--- src/rtl/reg_bank_pkg.sv ---
// Shared definitions for the register bank and its read-side sweep sequencer.
package reg_bank_pkg;

    function automatic int idx_w(input int n);
        return $clog2(n);
    endfunction

    localparam int DEF_WIDTH      = 32;
    localparam int DEF_TOTAL_REGS = 25;
    localparam int DEF_ADDR_W     = idx_w(32);

    typedef enum logic [2:0] {
        IDLE,
        FETCH,
        EMIT_A,
        EMIT_B,
        DONE
    } state_e;

endpackage

--- src/rtl/reg_bank_reader_if.sv ---
// Valid/ready beat stream carrying one register (data, index, last flag) per transfer.
interface reg_bank_reader_if import reg_bank_pkg::*; #(
    parameter int WIDTH  = DEF_WIDTH,
    parameter int ADDR_W = DEF_ADDR_W
);
    logic              out_valid;
    logic              out_ready;
    logic [WIDTH-1:0]  out_data;
    logic [ADDR_W-1:0] out_idx;
    logic              out_last;

    modport master (
        output out_valid,
        output out_data,
        output out_idx,
        output out_last,
        input  out_ready
    );

    modport slave (
        input  out_valid,
        input  out_data,
        input  out_idx,
        input  out_last,
        output out_ready
    );
endinterface

--- src/rtl/reg_bank_reader_buffer.sv ---
// Two-slot capture buffer for one register pair; slots load only on capture,
// so the selected output holds steady while the sink stalls.
module reg_pair_buffer import reg_bank_pkg::*; #(
    parameter int WIDTH = DEF_WIDTH
) (
    input  logic             clk,
    input  logic             rst_n,
    input  logic             capture_i,
    input  logic             hasB_i,
    input  logic [WIDTH-1:0] rdA_i,
    input  logic [WIDTH-1:0] rdB_i,
    input  logic             selB_i,
    output logic             bValid_o,
    output logic [WIDTH-1:0] data_o
);

    logic [WIDTH-1:0] slotA_q;
    logic [WIDTH-1:0] slotB_q;
    logic             aValid_q;
    logic             bValid_q;

    always_ff @(posedge clk or negedge rst_n) begin
        if (!rst_n) begin
            slotA_q  <= '0;
            slotB_q  <= '0;
            aValid_q <= 1'b0;
            bValid_q <= 1'b0;
        end else if (capture_i) begin
            slotA_q  <= rdA_i;
            slotB_q  <= hasB_i ? rdB_i : '0;
            aValid_q <= 1'b1;
            bValid_q <= hasB_i;
        end
    end

    assign bValid_o = bValid_q;

    always_comb begin
        data_o = '0;
        if (selB_i && bValid_q) begin
            data_o = slotB_q;
        end else if (!selB_i && aValid_q) begin
            data_o = slotA_q;
        end
    end

endmodule

--- src/rtl/reg_bank_reader.sv ---
// Read-side sweep sequencer: fetches register pairs through RA1/RA2 and streams
// each register out as one indexed beat, ending with a one-cycle DONE pulse.
module reg_bank_reader import reg_bank_pkg::*; #(
    parameter int WIDTH      = DEF_WIDTH,
    parameter int TOTAL_REGS = DEF_TOTAL_REGS,
    parameter int ADDR_W     = DEF_ADDR_W
) (
    input  logic                clk,
    input  logic                rst_n,
    input  logic                start_i,
    output logic                busy_o,
    output logic                done_o,
    output logic [ADDR_W-1:0]   ra1_o,
    output logic [ADDR_W-1:0]   ra2_o,
    input  logic [WIDTH-1:0]    rd1_i,
    input  logic [WIDTH-1:0]    rd2_i,
    reg_bank_reader_if.master   stream
);

    // One extra counter bit keeps base+1..base+3 from wrapping when all 32 registers are swept.
    localparam int            CW       = ADDR_W + 1;
    localparam logic [CW-1:0] NREGS    = CW'(TOTAL_REGS);
    localparam logic [CW-1:0] LAST_IDX = CW'(TOTAL_REGS - 1);

    state_e            state_q;
    logic [CW-1:0]     base_q;
    logic              busy_q;
    logic              done_q;
    logic              valid_q;
    logic              last_q;
    logic              selB_q;
    logic [ADDR_W-1:0] ra1_q;
    logic [ADDR_W-1:0] ra2_q;
    logic [ADDR_W-1:0] idx_q;

    logic [CW-1:0]     baseP1_d;
    logic [CW-1:0]     baseP2_d;
    logic [CW-1:0]     baseP3_d;
    logic              hasB_d;
    logic              capture_d;
    logic              xfer_d;
    logic              bValid;
    logic [WIDTH-1:0]  bufData;

    assign baseP1_d  = base_q + CW'(1);
    assign baseP2_d  = base_q + CW'(2);
    assign baseP3_d  = base_q + CW'(3);
    assign hasB_d    = (baseP1_d < NREGS);
    assign capture_d = (state_q == FETCH);
    assign xfer_d    = valid_q & stream.out_ready;

    reg_pair_buffer #(.WIDTH(WIDTH)) u_buffer (
        .clk      (clk),
        .rst_n    (rst_n),
        .capture_i(capture_d),
        .hasB_i   (hasB_d),
        .rdA_i    (rd1_i),
        .rdB_i    (rd2_i),
        .selB_i   (selB_q),
        .bValid_o (bValid),
        .data_o   (bufData)
    );

    always_ff @(posedge clk or negedge rst_n) begin
        if (!rst_n) begin
            state_q <= IDLE;
            base_q  <= '0;
            busy_q  <= 1'b0;
            done_q  <= 1'b0;
            valid_q <= 1'b0;
            last_q  <= 1'b0;
            selB_q  <= 1'b0;
            ra1_q   <= '0;
            ra2_q   <= '0;
            idx_q   <= '0;
        end else begin
            done_q <= 1'b0;
            case (state_q)
                IDLE: begin
                    if (start_i) begin
                        state_q <= FETCH;
                        base_q  <= '0;
                        busy_q  <= 1'b1;
                        ra1_q   <= '0;
                        ra2_q   <= (NREGS > CW'(1)) ? ADDR_W'(1) : '0;
                    end
                end
                FETCH: begin
                    state_q <= EMIT_A;
                    valid_q <= 1'b1;
                    selB_q  <= 1'b0;
                    idx_q   <= base_q[ADDR_W-1:0];
                    last_q  <= (base_q == LAST_IDX);
                end
                EMIT_A: begin
                    if (xfer_d) begin
                        if (bValid) begin
                            state_q <= EMIT_B;
                            selB_q  <= 1'b1;
                            idx_q   <= baseP1_d[ADDR_W-1:0];
                            last_q  <= (baseP1_d == LAST_IDX);
                        end else begin
                            state_q <= DONE;
                            valid_q <= 1'b0;
                            busy_q  <= 1'b0;
                            done_q  <= 1'b1;
                            last_q  <= 1'b0;
                            idx_q   <= '0;
                            ra1_q   <= '0;
                            ra2_q   <= '0;
                        end
                    end
                end
                EMIT_B: begin
                    if (xfer_d) begin
                        base_q <= baseP2_d;
                        if (baseP2_d < NREGS) begin
                            state_q <= FETCH;
                            valid_q <= 1'b0;
                            ra1_q   <= baseP2_d[ADDR_W-1:0];
                            ra2_q   <= (baseP3_d < NREGS) ? baseP3_d[ADDR_W-1:0] : '0;
                        end else begin
                            state_q <= DONE;
                            valid_q <= 1'b0;
                            busy_q  <= 1'b0;
                            done_q  <= 1'b1;
                            last_q  <= 1'b0;
                            idx_q   <= '0;
                            ra1_q   <= '0;
                            ra2_q   <= '0;
                        end
                    end
                end
                DONE: begin
                    state_q <= IDLE;
                end
                default: begin
                    state_q <= IDLE;
                end
            endcase
        end
    end

    assign busy_o           = busy_q;
    assign done_o           = done_q;
    assign ra1_o            = ra1_q;
    assign ra2_o            = ra2_q;
    assign stream.out_valid = valid_q;
    assign stream.out_data  = bufData;
    assign stream.out_idx   = idx_q;
    assign stream.out_last  = last_q;

endmodule

--- src/flat_wrapper.sv ---
// flat-port wrapper written by rule: the top's interface ports become plain ports
module reg_bank_reader_flat import reg_bank_pkg::*;
#(
    parameter int WIDTH      = DEF_WIDTH,
    parameter int TOTAL_REGS = DEF_TOTAL_REGS,
    parameter int ADDR_W     = DEF_ADDR_W
)
  (clk, rst_n, start_i, busy_o, done_o, ra1_o, ra2_o, rd1_i, rd2_i, stream_out_valid, stream_out_data, stream_out_idx, stream_out_last, stream_out_ready);
  reg_bank_reader_if #(.WIDTH(WIDTH), .ADDR_W(ADDR_W)) stream_i ();
  input  logic clk;
  input  logic rst_n;
  input  logic start_i;
  output logic busy_o;
  output logic done_o;
  output logic [ADDR_W-1:0] ra1_o;
  output logic [ADDR_W-1:0] ra2_o;
  input  logic [WIDTH-1:0] rd1_i;
  input  logic [WIDTH-1:0] rd2_i;
  output wire logic [$bits(stream_i.out_valid)-1:0] stream_out_valid;
  output wire logic [$bits(stream_i.out_data)-1:0] stream_out_data;
  output wire logic [$bits(stream_i.out_idx)-1:0] stream_out_idx;
  output wire logic [$bits(stream_i.out_last)-1:0] stream_out_last;
  input wire logic [$bits(stream_i.out_ready)-1:0] stream_out_ready;
  assign stream_out_valid = stream_i.out_valid;
  assign stream_out_data = stream_i.out_data;
  assign stream_out_idx = stream_i.out_idx;
  assign stream_out_last = stream_i.out_last;
  assign stream_i.out_ready = stream_out_ready;
  reg_bank_reader #(.WIDTH(WIDTH), .TOTAL_REGS(TOTAL_REGS), .ADDR_W(ADDR_W)) u_core (.clk(clk), .rst_n(rst_n), .start_i(start_i), .busy_o(busy_o), .done_o(done_o), .ra1_o(ra1_o), .ra2_o(ra2_o), .rd1_i(rd1_i), .rd2_i(rd2_i), .stream(stream_i));
endmodule
--- config.mk ---
export PLATFORM = ihp-sg13g2
export DESIGN_NAME = reg_bank_reader_flat
export DESIGN_NICKNAME = d
export VERILOG_FILES = /design/src/rtl/reg_bank_pkg.sv /design/src/rtl/reg_bank_reader_if.sv /design/src/rtl/reg_bank_reader_buffer.sv /design/src/rtl/reg_bank_reader.sv /design/src/flat_wrapper.sv
export SDC_FILE = /design/constraint.sdc
export NUM_CORES = 1
export LEC_CHECK = 0
export ABC_AREA = 1
export BUFFER_PORTS_ARGS = -buffer_cell sg13g2_buf_2
export CAP_MARGIN = 40
export CORE_MARGIN = 35
export CORE_UTILIZATION = 48
export DETAILED_ROUTE_END_ITERATION = 10
export PLACE_DENSITY = 0.72
export SLEW_MARGIN = 5
export SYNTH_ARGS = -nofsm -noshare
export SYNTH_HDL_FRONTEND = slang
export SYNTH_HIERARCHICAL = 1
export SYNTH_SLANG_ARGS = --single-unit
--- constraint.sdc ---
create_clock -name clk -period 2.6 [get_ports clk]
set_input_delay 0.26 -clock clk [delete_from_list [all_inputs] [get_ports clk]]
set_output_delay 0.26 -clock clk [all_outputs]
set_load 0.02 [all_outputs]
--- ihp-sg13g2_excerpts/config.mk ---
# From ihp-sg13g2/config.mk (excerpt)
# A value set with ?= is a default, which the design's own settings replace.
export DONT_USE_CELLS += \
sg13g2_lgcp_1 \
sg13g2_sighold \
sg13g2_slgcp_1 \
sg13g2_dfrbp_2
export IO_PLACER_V ?= Metal2
export IO_PLACER_H ?= Metal3
export MIN_ROUTING_LAYER    ?= Metal2
export MAX_ROUTING_LAYER    ?= Metal5
--- ihp-sg13g2_excerpts/tech.lef ---
# From ihp-sg13g2/lef/sg13g2_tech.lef (excerpt)
LAYER Metal1
  TYPE ROUTING ;
  DIRECTION HORIZONTAL ;
  PITCH 0.42 ;
  WIDTH 0.16 ;
END Metal1
LAYER Metal2
  TYPE ROUTING ;
  DIRECTION VERTICAL ;
  PITCH 0.48 ;
  WIDTH 0.20 ;
END Metal2
LAYER Metal3
  TYPE ROUTING ;
  DIRECTION HORIZONTAL ;
  PITCH 0.42 ;
  WIDTH 0.20 ;
END Metal3
LAYER Metal4
  TYPE ROUTING ;
  DIRECTION VERTICAL ;
  PITCH 0.48 ;
  WIDTH 0.20 ;
END Metal4
LAYER Metal5
  TYPE ROUTING ;
  DIRECTION HORIZONTAL ;
  PITCH 0.42 ;
  WIDTH 0.20 ;
END Metal5
# From ihp-sg13g2/lef/sg13g2_stdcell.lef (excerpt)
SITE CoreSite
  CLASS CORE ;
  SIZE 0.48 BY 3.78 ;
END CoreSite
--- ihp-sg13g2_excerpts/setRC.tcl ---
# From ihp-sg13g2/setRC.tcl (excerpt)
# kohm/um and pF/um, for estimates until the routed wires are extracted.
set_layer_rc -layer Metal2 -resistance 2.53519E-03 -capacitance 1.69121E-04
set_layer_rc -layer Metal3 -resistance 1.54329E-03 -capacitance 1.82832E-04
set_layer_rc -layer Metal4 -resistance 6.31424E-04 -capacitance 1.66454E-04
set_layer_rc -layer Metal5 -resistance 6.84051E-04 -capacitance 8.57431E-05
set_wire_rc -signal -resistance 2.07259E-03 -capacitance 1.73072E-04
set_wire_rc -clock -resistance 2.48603E-03 -capacitance 1.44812E-04
--- ihp-sg13g2_excerpts/cells.lib ---
/* Parts of the Liberty data used for synthesis and timing (excerpt, values as in the source).
   Cells: for some kinds of gate, the type with the most instances after synthesis of run 1. Some
   cells of the worst setup path after synthesis of run 1 are included. Delay tables are given for
   some arcs of that path. The other tables are samples, cut to their first index points. Other
   cells, attributes and tables are omitted. */
/* ihp-sg13g2/lib/sg13g2_stdcell_typ_1p20V_25C.lib */
library (sg13g2_stdcell_typ_1p20V_25C) {
  delay_model : table_lookup;
  capacitive_load_unit (1,pf);
  leakage_power_unit : "1pW";
  time_unit : "1ns";
  voltage_unit : "1V";
  input_threshold_pct_fall : 50;
  input_threshold_pct_rise : 50;
  nom_temperature : 25;
  nom_voltage : 1.2;
  output_threshold_pct_fall : 50;
  output_threshold_pct_rise : 50;
  slew_lower_threshold_pct_fall : 20;
  slew_lower_threshold_pct_rise : 20;
  slew_upper_threshold_pct_fall : 80;
  slew_upper_threshold_pct_rise : 80;
  operating_conditions (sg13g2_stdcell_typ_1p20V_25C) {
    process : 1;
    temperature : 25;
    voltage : 1.2;
  }
  power_lut_template (POWER_7x7ds1) {
    variable_1 : input_transition_time;
    variable_2 : total_output_net_capacitance;
  }
  lu_table_template (TIMING_DELAY_7x7ds1) {
    variable_1 : input_net_transition;
    variable_2 : total_output_net_capacitance;
  }
  power_lut_template (passive_POWER_7x1ds1) {
    variable_1 : input_transition_time;
  }
  cell (sg13g2_dfrbpq_1) {
    area : 48.9888;
    cell_leakage_power : 510.516;
    pin (Q) {
      direction : "output";
      function : "IQ";
    }
    pin (CLK) {
      direction : "input";
      capacitance : 0.00276968;
      internal_power () {
        rise_power (passive_POWER_7x1ds1) {
          index_1 ("0.0186, 0.0966");
          values ( \
            "0.0110468, 0.0106605" \
          );
        }
      }
    }
    pin (D) {
      direction : "input";
      capacitance : 0.00141962;
    }
    pin (RESET_B) {
      direction : "input";
      capacitance : 0.00508666;
    }
    ff (IQ,IQN) {
      clear : "RESET_B'";
      clocked_on : "CLK";
      next_state : "D";
    }
  }
  cell (sg13g2_inv_1) {
    area : 5.4432;
    cell_leakage_power : 63.0032;
    pin (Y) {
      direction : "output";
      function : "!(A)";
      timing () {
        related_pin : "A";
        timing_sense : negative_unate;
        timing_type : combinational;
        cell_rise (TIMING_DELAY_7x7ds1) {
          index_1 ("0.0186, 0.0966, 0.174, 0.3294, 0.6408, 1.263, 2.5074");
          index_2 ("0.001, 0.0234, 0.039, 0.0648, 0.108, 0.18, 0.3");
          values ( \
            "0.0205647, 0.0848969, 0.128137, 0.199515, 0.318905, 0.518173, 0.849492", \
            "0.0398334, 0.127379, 0.172342, 0.243951, 0.363448, 0.563548, 0.894211", \
            "0.0494593, 0.16103, 0.211237, 0.285953, 0.405855, 0.604919, 0.93662", \
            "0.06145, 0.213087, 0.276414, 0.363301, 0.491278, 0.693125, 1.02497", \
            "0.0755205, 0.288689, 0.374069, 0.487653, 0.64212, 0.86334, 1.20383", \
            "0.0904964, 0.386189, 0.508826, 0.663145, 0.869187, 1.1435, 1.52963", \
            "0.103076, 0.507299, 0.680755, 0.904929, 1.19043, 1.56201, 2.05537" \
          );
        }
      }
    }
    pin (A) {
      direction : "input";
      capacitance : 0.00286745;
    }
  }
  cell (sg13g2_nand2_1) {
    area : 7.2576;
    cell_leakage_power : 81.2456;
    pin (Y) {
      direction : "output";
      function : "!(A*B)";
      internal_power () {
        related_pin : "B";
        rise_power (POWER_7x7ds1) {
          index_1 ("0.0186, 0.0966, 0.174");
          index_2 ("0.001, 0.0234, 0.039");
          values ( \
            "0.00191815, 0.00206323, 0.00203896", \
            "0.00176814, 0.00192937, 0.00193448", \
            "0.00188254, 0.00186873, 0.00190522" \
          );
        }
      }
    }
    pin (A) {
      direction : "input";
      capacitance : 0.00288593;
    }
    pin (B) {
      direction : "input";
      capacitance : 0.00297812;
    }
  }
  cell (sg13g2_nand3_1) {
    area : 9.072;
    pin (Y) {
      direction : "output";
      function : "!(A*B*C)";
      timing () {
        related_pin : "A";
        timing_sense : negative_unate;
        timing_type : combinational;
        cell_fall (TIMING_DELAY_7x7ds1) {
          index_1 ("0.0186, 0.0966, 0.174, 0.3294, 0.6408, 1.263, 2.5074");
          index_2 ("0.001, 0.0234, 0.039, 0.0648, 0.108, 0.18, 0.3");
          values ( \
            "0.0439296, 0.180243, 0.273306, 0.426913, 0.684112, 1.11264, 1.82685", \
            "0.0694206, 0.217081, 0.310674, 0.464647, 0.722055, 1.15111, 1.86538", \
            "0.0856332, 0.252329, 0.347774, 0.502035, 0.759518, 1.18809, 1.90242", \
            "0.108146, 0.311207, 0.416124, 0.575859, 0.834069, 1.2623, 1.97746", \
            "0.140848, 0.401689, 0.527262, 0.708536, 0.98259, 1.41476, 2.12781", \
            "0.187646, 0.531913, 0.692326, 0.915855, 1.23504, 1.70455, 2.43509", \
            "0.254861, 0.712685, 0.926169, 1.21319, 1.61689, 2.17871, 2.99382" \
          );
        }
      }
    }
    pin (A) {
      direction : "input";
      capacitance : 0.00287977;
    }
    pin (B) {
      direction : "input";
      capacitance : 0.00300949;
    }
    pin (C) {
      direction : "input";
      capacitance : 0.00297917;
    }
  }
  cell (sg13g2_nor2_2) {
    area : 10.8864;
    pin (Y) {
      direction : "output";
      function : "!(A+B)";
      timing () {
        related_pin : "B";
        timing_sense : negative_unate;
        timing_type : combinational;
        cell_rise (TIMING_DELAY_7x7ds1) {
          index_1 ("0.0186, 0.0966, 0.174, 0.3294, 0.6408, 1.263, 2.5074");
          index_2 ("0.001, 0.0234, 0.039, 0.0648, 0.108, 0.18, 0.3");
          values ( \
            "0.0310609, 0.0993172, 0.144975, 0.219761, 0.344584, 0.552478, 0.899323", \
            "0.0515849, 0.133242, 0.179925, 0.255235, 0.380412, 0.588677, 0.935714", \
            "0.062146, 0.161613, 0.212425, 0.289809, 0.415365, 0.623506, 0.970105", \
            "0.0767924, 0.204997, 0.266687, 0.354271, 0.486423, 0.696637, 1.04305", \
            "0.0960221, 0.26652, 0.346924, 0.456857, 0.612191, 0.839146, 1.19266", \
            "0.121341, 0.34647, 0.454533, 0.599503, 0.797765, 1.07213, 1.46405", \
            "0.153764, 0.45101, 0.594452, 0.790402, 1.05603, 1.41106, 1.90204" \
          );
        }
      }
    }
    pin (A) {
      direction : "input";
      capacitance : 0.00580332;
    }
    pin (B) {
      direction : "input";
      capacitance : 0.00560432;
    }
  }
  cell (sg13g2_o21ai_1) {
    area : 9.072;
    cell_leakage_power : 126.64;
    pin (Y) {
      direction : "output";
      function : "!((A1+A2)*B1)";
    }
    pin (A1) {
      direction : "input";
      capacitance : 0.00337155;
    }
    pin (A2) {
      direction : "input";
      capacitance : 0.0033406;
    }
    pin (B1) {
      direction : "input";
      capacitance : 0.00320963;
    }
  }
}
* The excerpt's cells in the synthesized netlist of run 1
Instances and area:
- nand2_1 | count 187, area 1357.2 um^2
- nand3_1 | count 112, area 1016.1 um^2
- dfrbpq_1 | count 94, area 4604.9 um^2
- inv_1 | count 45, area 244.9 um^2
- o21ai_1 | count 37, area 335.7 um^2
- nor2_2 | count 4, area 43.5 um^2
- other types (17) | count 82, area 1037.8 um^2
- total | count 561, area 8640.1 um^2

* Cell delays on the worst setup path before layout of run 1
Ideal clock, no wire load.
Launch: path kind input to register, arrival at the input port 0.2600 ns
Arc by arc:
- nand2_1 | timing arc B -> Y, transitions rise -> fall, input slew 0.0000 ns, fanout 4, load capacitance 0.0116 pF, arc delay 0.0719 ns
- inv_1 | timing arc A -> Y, transitions fall -> rise, input slew 0.0904 ns, fanout 2, load capacitance 0.0060 pF, arc delay 0.0576 ns
- nand2_1 | timing arc A -> Y, transitions rise -> fall, input slew 0.0464 ns, fanout 3, load capacitance 0.0088 pF, arc delay 0.0731 ns
- nand2_1 | timing arc A -> Y, transitions fall -> rise, input slew 0.0656 ns, fanout 1, load capacitance 0.0029 pF, arc delay 0.0420 ns
- nand3_1 | timing arc A -> Y, transitions rise -> fall, input slew 0.0348 ns, fanout 1, load capacitance 0.0026 pF, arc delay 0.0590 ns
- buf_2 | timing arc A -> X, transitions fall -> fall, input slew 0.0517 ns, fanout 10, load capacitance 0.0337 pF, arc delay 0.1207 ns
- nor2_2 | timing arc B -> Y, transitions fall -> rise, input slew 0.0635 ns, fanout 3, load capacitance 0.0081 pF, arc delay 0.0670 ns
- nand2_1 | timing arc A -> Y, transitions rise -> fall, input slew 0.0588 ns, fanout 1, load capacitance 0.0028 pF, arc delay 0.0504 ns
- nand2_1 | timing arc A -> Y, transitions fall -> rise, input slew 0.0421 ns, fanout 1, load capacitance 0.0014 pF, arc delay 0.0303 ns
At the end point: data arrival time 0.8321 ns, required time 2.4831 ns, slack 1.6510 ns

==> flow_summary.toml, run 1 <==
[synth]
synth_top_area_frac = 0.533
ys_top_cells_by_area = "dfrbpq_1 (53%), nand2_1 (16%), nand3_1 (12%), o21ai_1 (3.9%), inv_1 (2.8%)"
syn_inst = 561
synth_seq_cells = 94
ys_warn_count = 5
synth_common_cells = "nand2_1 (187), nand3_1 (112), dfrbpq_1 (94), inv_1 (45), o21ai_1 (37)"
synth_cell_types = 23
synth.most_common_cell = "nand2_1"
synth-main-ff-cell = "dfrbpq_1"
yosysTopAreaCell = "dfrbpq_1"
synth.avg_cell_area_sq_um = 15.4
syn_area_sq_um = 8640
ys_seq_area_frac = 0.533
synth_nets = 629

[layout]
post-route-util = 0.576
n_fill_cell = 987
layout.nets = 790
diodes = 0
drive_above_1_share = 0.208
syn_to_final_growth_pct = 14.8

[cts]
h-tree-depth = 4
cts_resized = 0
cts_setup_buffers = 0
clk_latency_ns = 0.33
holdBufCountCts = 0
cts_tree = "done"
cts.sinks = 94
cts_root_buffer = "buf_4"
cts_max_path_buffers = 2
path_clk_slew_ns = 0.04
cts_buffers = 17

[placed_design]
dp_hpwl_um = 16100
place_congestion = 0.548
post-place-ws_ns = 0.980
portBuffers = 118

[timing]
rsz0062_at_grt = "false"
period_needed_ns = 1.65
fmax_ghz = 0.607
fin_skew_ns = 0.00410
setup_viol = 0
slew_headroom = 0.835
worst_pin_slew_ns = 0.414
timing.final.ws_setup_ns = 0.952
hold_violations = 0
tns_ns = 0
drv_slew = 0
drv_fanout = 1
post-route-period-util = 0.634

[global_routing]
grt_overflow = 0
grt_max_degree = 17
gr-usage-all-layers = 0.0615
grt_pass1_vias = 4255
antenna_found_initial = 0
grt_pass1_wl_um = 29200

[routing]
dr.pass1.iters = 4
ant_nets = 0
wl_um = 19300
drc = 0
drtIter0Drc = 219
routed_via_density = 5.57
wl_per_cell_um = 26.8
vias = 4024

[die]
io_pins = 119
die_x_um = 204
core-area_sq_um = 17200
core.rowCount = 34
start_util = 0.502
die_area_sq_um = 41700
die_y_um = 204
tap_cells = 0

[hold_path]
min_path_cells = 3
holdCritPathClass = "in -> reg"
worstHoldStart = "rd1_i[2]"
hold_end = "u_core/u_buffer/slotA_q[2]"

[setup_path]
critical_path_required_ns = 2.34
rrSetupSlack_ns = 0.96
cp.arrival_ns = 1.39
cp-startpoint = "u_core/u_buffer/aValid_q"
ff2ff_path_depth = 9
r2r-start = "u_core/state_q[2]"
r2r-end = "u_core/u_buffer/slotB_q[24]"
start_kind = "register"
crit_type = "reg -> out"
cp_max_fo = 8
critPathCaptureType = "output port"

[run_status]
violations = "fanout limit"
status = "complete, but fails checks"

[pwr]
peakVddDrop_v = 0.0140
p_leak_nw = 501
powerDensity_nw_per_um2 = 590

[flow_run]
max-cap-violations = 0
-- worst max path at each step --
stage                             endpoint  cells past startpoint  slack (ns)
2_1_floorplan              u_core/ra1_o[3]                      9        1.65
3_3_place_gp   u_core/u_buffer/slotB_q[22]                      9        1.07
3_5_place_dp   u_core/u_buffer/slotB_q[24]                      9        0.98
4_1_cts                stream_out_data[23]                      6        0.91
5_1_grt        u_core/u_buffer/slotB_q[24]                      9        0.77
6_report               stream_out_data[23]                      6        0.95
-- final cells by class --
cell class                 count  area, sq um  share of cell area
clock inverter                 2         10.9             0.00110
clock buffer                  17          392              0.0395
sequential                    94         4600               0.464
timing repair buffer         177         1500               0.151
multi-input combinational    382         3120               0.315
inverter                      50          288              0.0291
-- metal layers --
layer / routed length, um / GRT usage / part of all wire
Metal2: 10400 / 0.149 / 0.54
Metal3: 8570 / 0.102 / 0.44
Metal4: 333 / 0 / 0.017
Metal5: 0 / 0 / 0
-- cells by family (layout without fill, tap and decap cells) --
kind of cell	after synthesis	count (layout)	synth area share
XOR/XNOR	1	1	0.00168
flip-flops	94	94	0.533
AND/OR/NAND/NOR	340	340	0.316
buffers and inverters	85	246	0.106
AO/OA/AOI/OAI	41	41	0.0433
-- per-stage QoR --
| step | total power (W) | area, sq um | hold slack [ns] | cells |
|---|---|---|---|---|
| finish | 0.00586 | 9920 | 0.0925 | 722 |
| global placement | 0.00504 | 9520 | 0.269 | 703 |
| floorplan | 0.00459 | 8640 | 0.269 | 561 |
| CTS | 0.00592 | 9920 | 0.0728 | 722 |
| global route | 0.00624 | 9920 | 0.0656 | 722 |
| detailed placement | 0.00510 | 9520 | 0.266 | 703 |
-- critical path, cell delays in order (launching register included) --
cell,delay [ns]
dfrbpq_1,0.24
buf_1,0.18
buf_1,0.15
buf_1,0.20
nand3_1,0.13
nand2_1,0.06
buf_2,0.11
-- flip-flops by register name (all words and copies together), names as in the netlist --
register                  count
u_core/base_q                 5
u_core/busy_o                 1
u_core/done_o                 1
u_core/ra1_o                  5
u_core/ra2_o                  5
u_core/selB_q                 1
u_core/state_q                3
u_core/stream.out_idx         5
u_core/stream.out_last        1
u_core/stream.out_valid       1
u_core/u_buffer/aValid_q      1
u_core/u_buffer/bValid_o      1
u_core/u_buffer/slotA_q      32
u_core/u_buffer/slotB_q      32
-- report_power, final --
group	switching, W	internal, W
Clock	0.000341	0.000466
Combinational	0.00130	0.000733
Sequential	0.000210	0.00281
Total	0.00185	0.00401
-- layout by cell type, fill, tap and decap left out --
cell / instances
and2_1: 3
a22oi_1: 1
nor2b_1: 2
nor3_2: 1
nor3_1: 1
nand3b_1: 1
inv_1: 47
inv_2: 3
o21ai_1: 37
inv_4: 2
dfrbpq_1: 94
buf_1: 58
nand2_1: 187
nand2_2: 4
a21oi_1: 3
nor2_1: 20
nand3_1: 112
buf_4: 1
buf_2: 119
nand2b_1: 5
buf_8: 16
xnor2_1: 1
nor2_2: 4
No activity file was read; power rests on OpenSTA's default activity.
==> run 2, diff against run 1 <==
--- a/config.mk
+++ b/config.mk
@@ -5,13 +5,13 @@
 export SDC_FILE = /design/constraint.sdc
 export NUM_CORES = 1
 export LEC_CHECK = 0
-export ABC_AREA = 1
+export ABC_AREA = 0
 export BUFFER_PORTS_ARGS = -buffer_cell sg13g2_buf_2
 export CAP_MARGIN = 40
 export CORE_MARGIN = 35
 export CORE_UTILIZATION = 48
 export DETAILED_ROUTE_END_ITERATION = 10
-export PLACE_DENSITY = 0.72
+export PLACE_DENSITY = 0.73
 export SLEW_MARGIN = 5
 export SYNTH_ARGS = -nofsm -noshare
 export SYNTH_HDL_FRONTEND = slang
==> constraint.sdc (replaced) <==
create_clock -name clk -period 1.65 [get_ports clk]
set_input_delay 0.165 -clock clk [delete_from_list [all_inputs] [get_ports clk]]
set_output_delay 0.165 -clock clk [all_outputs]
set_load 0.02 [all_outputs]
==> run 2 against run 1 <==
  * The flow still finishes with violations (fanout limit)
  * Sequential cell count did not move
  * Worst setup slack worse by 0.82 ns
  * Highest routed layer unchanged
  * Critical path depth is 1 lower
  * Design area increased by 8.4%
  * Routed wire length grew 6.6%
  * Die area is 3.0% lower
  * Synthesized area shrank 4.5%
  * First-iteration DRC count rose by 26%
  * Power down 27%
  * Worst hold slack lost 0.079 ns
  * Critical endpoint is now stream_out_data[29]
  * Core utilization grew 8.2 points
==> flow_summary.toml, run 2 <==
[run_status]
status = "complete, but fails checks"
violations = "fanout limit"

[timing]
drv_slew = 0
hold_violations = 0
slew_headroom = 0.870
tns_ns = 0
setup_viol = 0
fin_skew_ns = 0.00633
post-route-period-util = 0.922
hold_ws_ns = 0.0137
period_needed_ns = 1.52
fmax_ghz = 0.657
drv_fanout = 1
rsz0062_at_grt = "false"
worst_pin_slew_ns = 0.327

[die]
start_util = 0.505
die_x_um = 201
core.rowCount = 33
die_area_sq_um = 40500
tap_cells = 0
io_pins = 119
core-area_sq_um = 16300
die_y_um = 201

[cts]
cts_max_path_buffers = 2
cts_tree = "done"
cts_resized = 0
cts_root_buffer = "buf_4"
cts_buffers = 17
h-tree-depth = 4
cts.sinks = 94
clk_latency_ns = 0.34
path_clk_slew_ns = 0.03

[placed_design]
portBuffers = 118
post-place-cells = 647
place_congestion = 0.559
placed_cell_area_sq_um = 9340
dp_hpwl_um = 15700

[setup_path]
crit_path_end = "stream_out_data[29]"
cp.arrival_ns = 1.36
ff2ff_path_depth = 7
r2r-end = "u_core/u_buffer/slotA_q[24]"
critPathCaptureType = "output port"
start_kind = "register"
critical_path_required_ns = 1.48
cp_max_fo = 7
rrSetupSlack_ns = 0.29
r2r-start = "u_core/state_q[2]"
crit_type = "reg -> out"
cp-startpoint = "u_core/selB_q"

[layout]
syn_to_final_growth_pct = 30.3
mostFrequentLayoutCell = "buf_2"
layout.nets = 797
reg.largest.list = "u_core/u_buffer/slotA_q x32, u_core/u_buffer/slotB_q x32"
fin_cells = 729
post-route-util = 0.658
drive_above_1_share = 0.196
fin_area_sq_um = 10800
diodes = 0
layout_common_cells = "buf_2 (121), o21ai_1 (106), dfrbpq_1 (94)"

[routing]
vias = 4298
wl_um = 20600
ant_nets = 0
wl_per_cell_um = 28.3
routed_via_density = 5.90
drtIter0Drc = 275
dr.pass1.iters = 4
drc = 0

[synth]
synth_top_area_frac = 0.558
ys_top_cells_by_area = "dfrbpq_1 (56%), o21ai_1 (12%), nand3_1 (7.9%), inv_1 (4.7%), nand2_1 (3.7%)"
synth_seq_cells = 94
syn_inst = 497
synth.most_common_cell = "o21ai_1"
ys_seq_area_frac = 0.558
yosysTopAreaCell = "dfrbpq_1"
synth-main-ff-cell = "dfrbpq_1"
synth.avg_cell_area_sq_um = 16.6
synth_cell_types = 29
synth_nets = 565
syn_area_sq_um = 8250
ys_warn_count = 5
synth_common_cells = "o21ai_1 (106), dfrbpq_1 (94), nand3_1 (72), inv_1 (71), nand2_1 (42)"

[global_routing]
grt_pass1_vias = 4450
grt_max_degree = 17
gr-usage-all-layers = 0.0678
antenna_found_initial = 0
grt_overflow = 0
grt_pass1_wl_um = 30600

[pwr]
p_leak_nw = 436
peakVddDrop_v = 0.00657
powerDensity_nw_per_um2 = 400

[hold_path]
holdCritPathClass = "in -> reg"

[flow_run]
max-cap-violations = 0
==> run 2: per-stage QoR <==
step                worst slack, ns  power, W
finish                        0.128   0.00430
global route                0.00803   0.00442
CTS                          0.0506   0.00431
detailed placement            0.313   0.00294
global placement              0.341   0.00294
floorplan                     0.549   0.00285
==> run 2: cell families after synthesis <==
group	synth area share
muxes	0.0154
buffers and inverters	0.107
and+or+nand+nor	0.168
xor gates and xnor gates	0.00703
AOI/OAI and AO/OA	0.144
DFF	0.558
==> run 2: power by group <==
part           switching, W  total [W]  internal [W]
Sequential                0    0.00282       0.00282
Combinational     0.0000619   0.000185      0.000123
Clock              0.000560    0.00130      0.000736
Total              0.000622    0.00430       0.00368
==> run 2: layer usage <==
metal / wire (um) / share of wire / track usage / vias to the layer above
Metal5: 0 / 0 / 0 / -
Metal4: 348 / 0.017 / 0 / 0
Metal3: 8780 / 0.43 / 0.105 / 96
Metal2: 11500 / 0.56 / 0.173 / 2014
Metal1: - / - / - / 2188
==> run 2: what timing repair did <==
action	4_1_cts	5_1_grt
hold buffers	57	4
endpoints found under the setup margin	0	6
setup buffers	0	2
hold endpoints to repair	57	4
==> run 2: worst min path at each step <==
stage | depth (start not counted) | slack, ns | endpoint | startpoint
6_report | 3 | 0.01 | u_core/u_buffer/slotB_q[1] | rd2_i[1]
5_1_grt | 3 | 0.002 | u_core/u_buffer/slotB_q[3] | rd2_i[3]
4_1_cts | 3 | 0.0001 | u_core/u_buffer/slotB_q[3] | rd2_i[3]
3_5_place_dp | 1 | 0.27 | u_core/ra1_o[0] | u_core/ra1_o[0]
3_3_place_gp | 1 | 0.27 | u_core/ra1_o[0] | u_core/ra1_o[0]
2_1_floorplan | 0 | 0.26 | u_core/base_q[1] | rst_n
==> run 2: worst max-delay path: stages, from the launching register on <==
cell and delay [ns]:
dfrbpq_1 0.23, nand2b_2 0.15, buf_1 0.14, buf_1 0.17, o21ai_1 0.17, buf_2 0.15
==> run 2: area by class of cell <==
type | count | area, sq um
clock inverters | 2 | 10.9
repair buffers | 249 | 2600
fillers | 774 | 5590
clock buffers | 17 | 392
flip-flops and latches | 94 | 4600
multi-input cells | 296 | 2760
inverters | 71 | 386
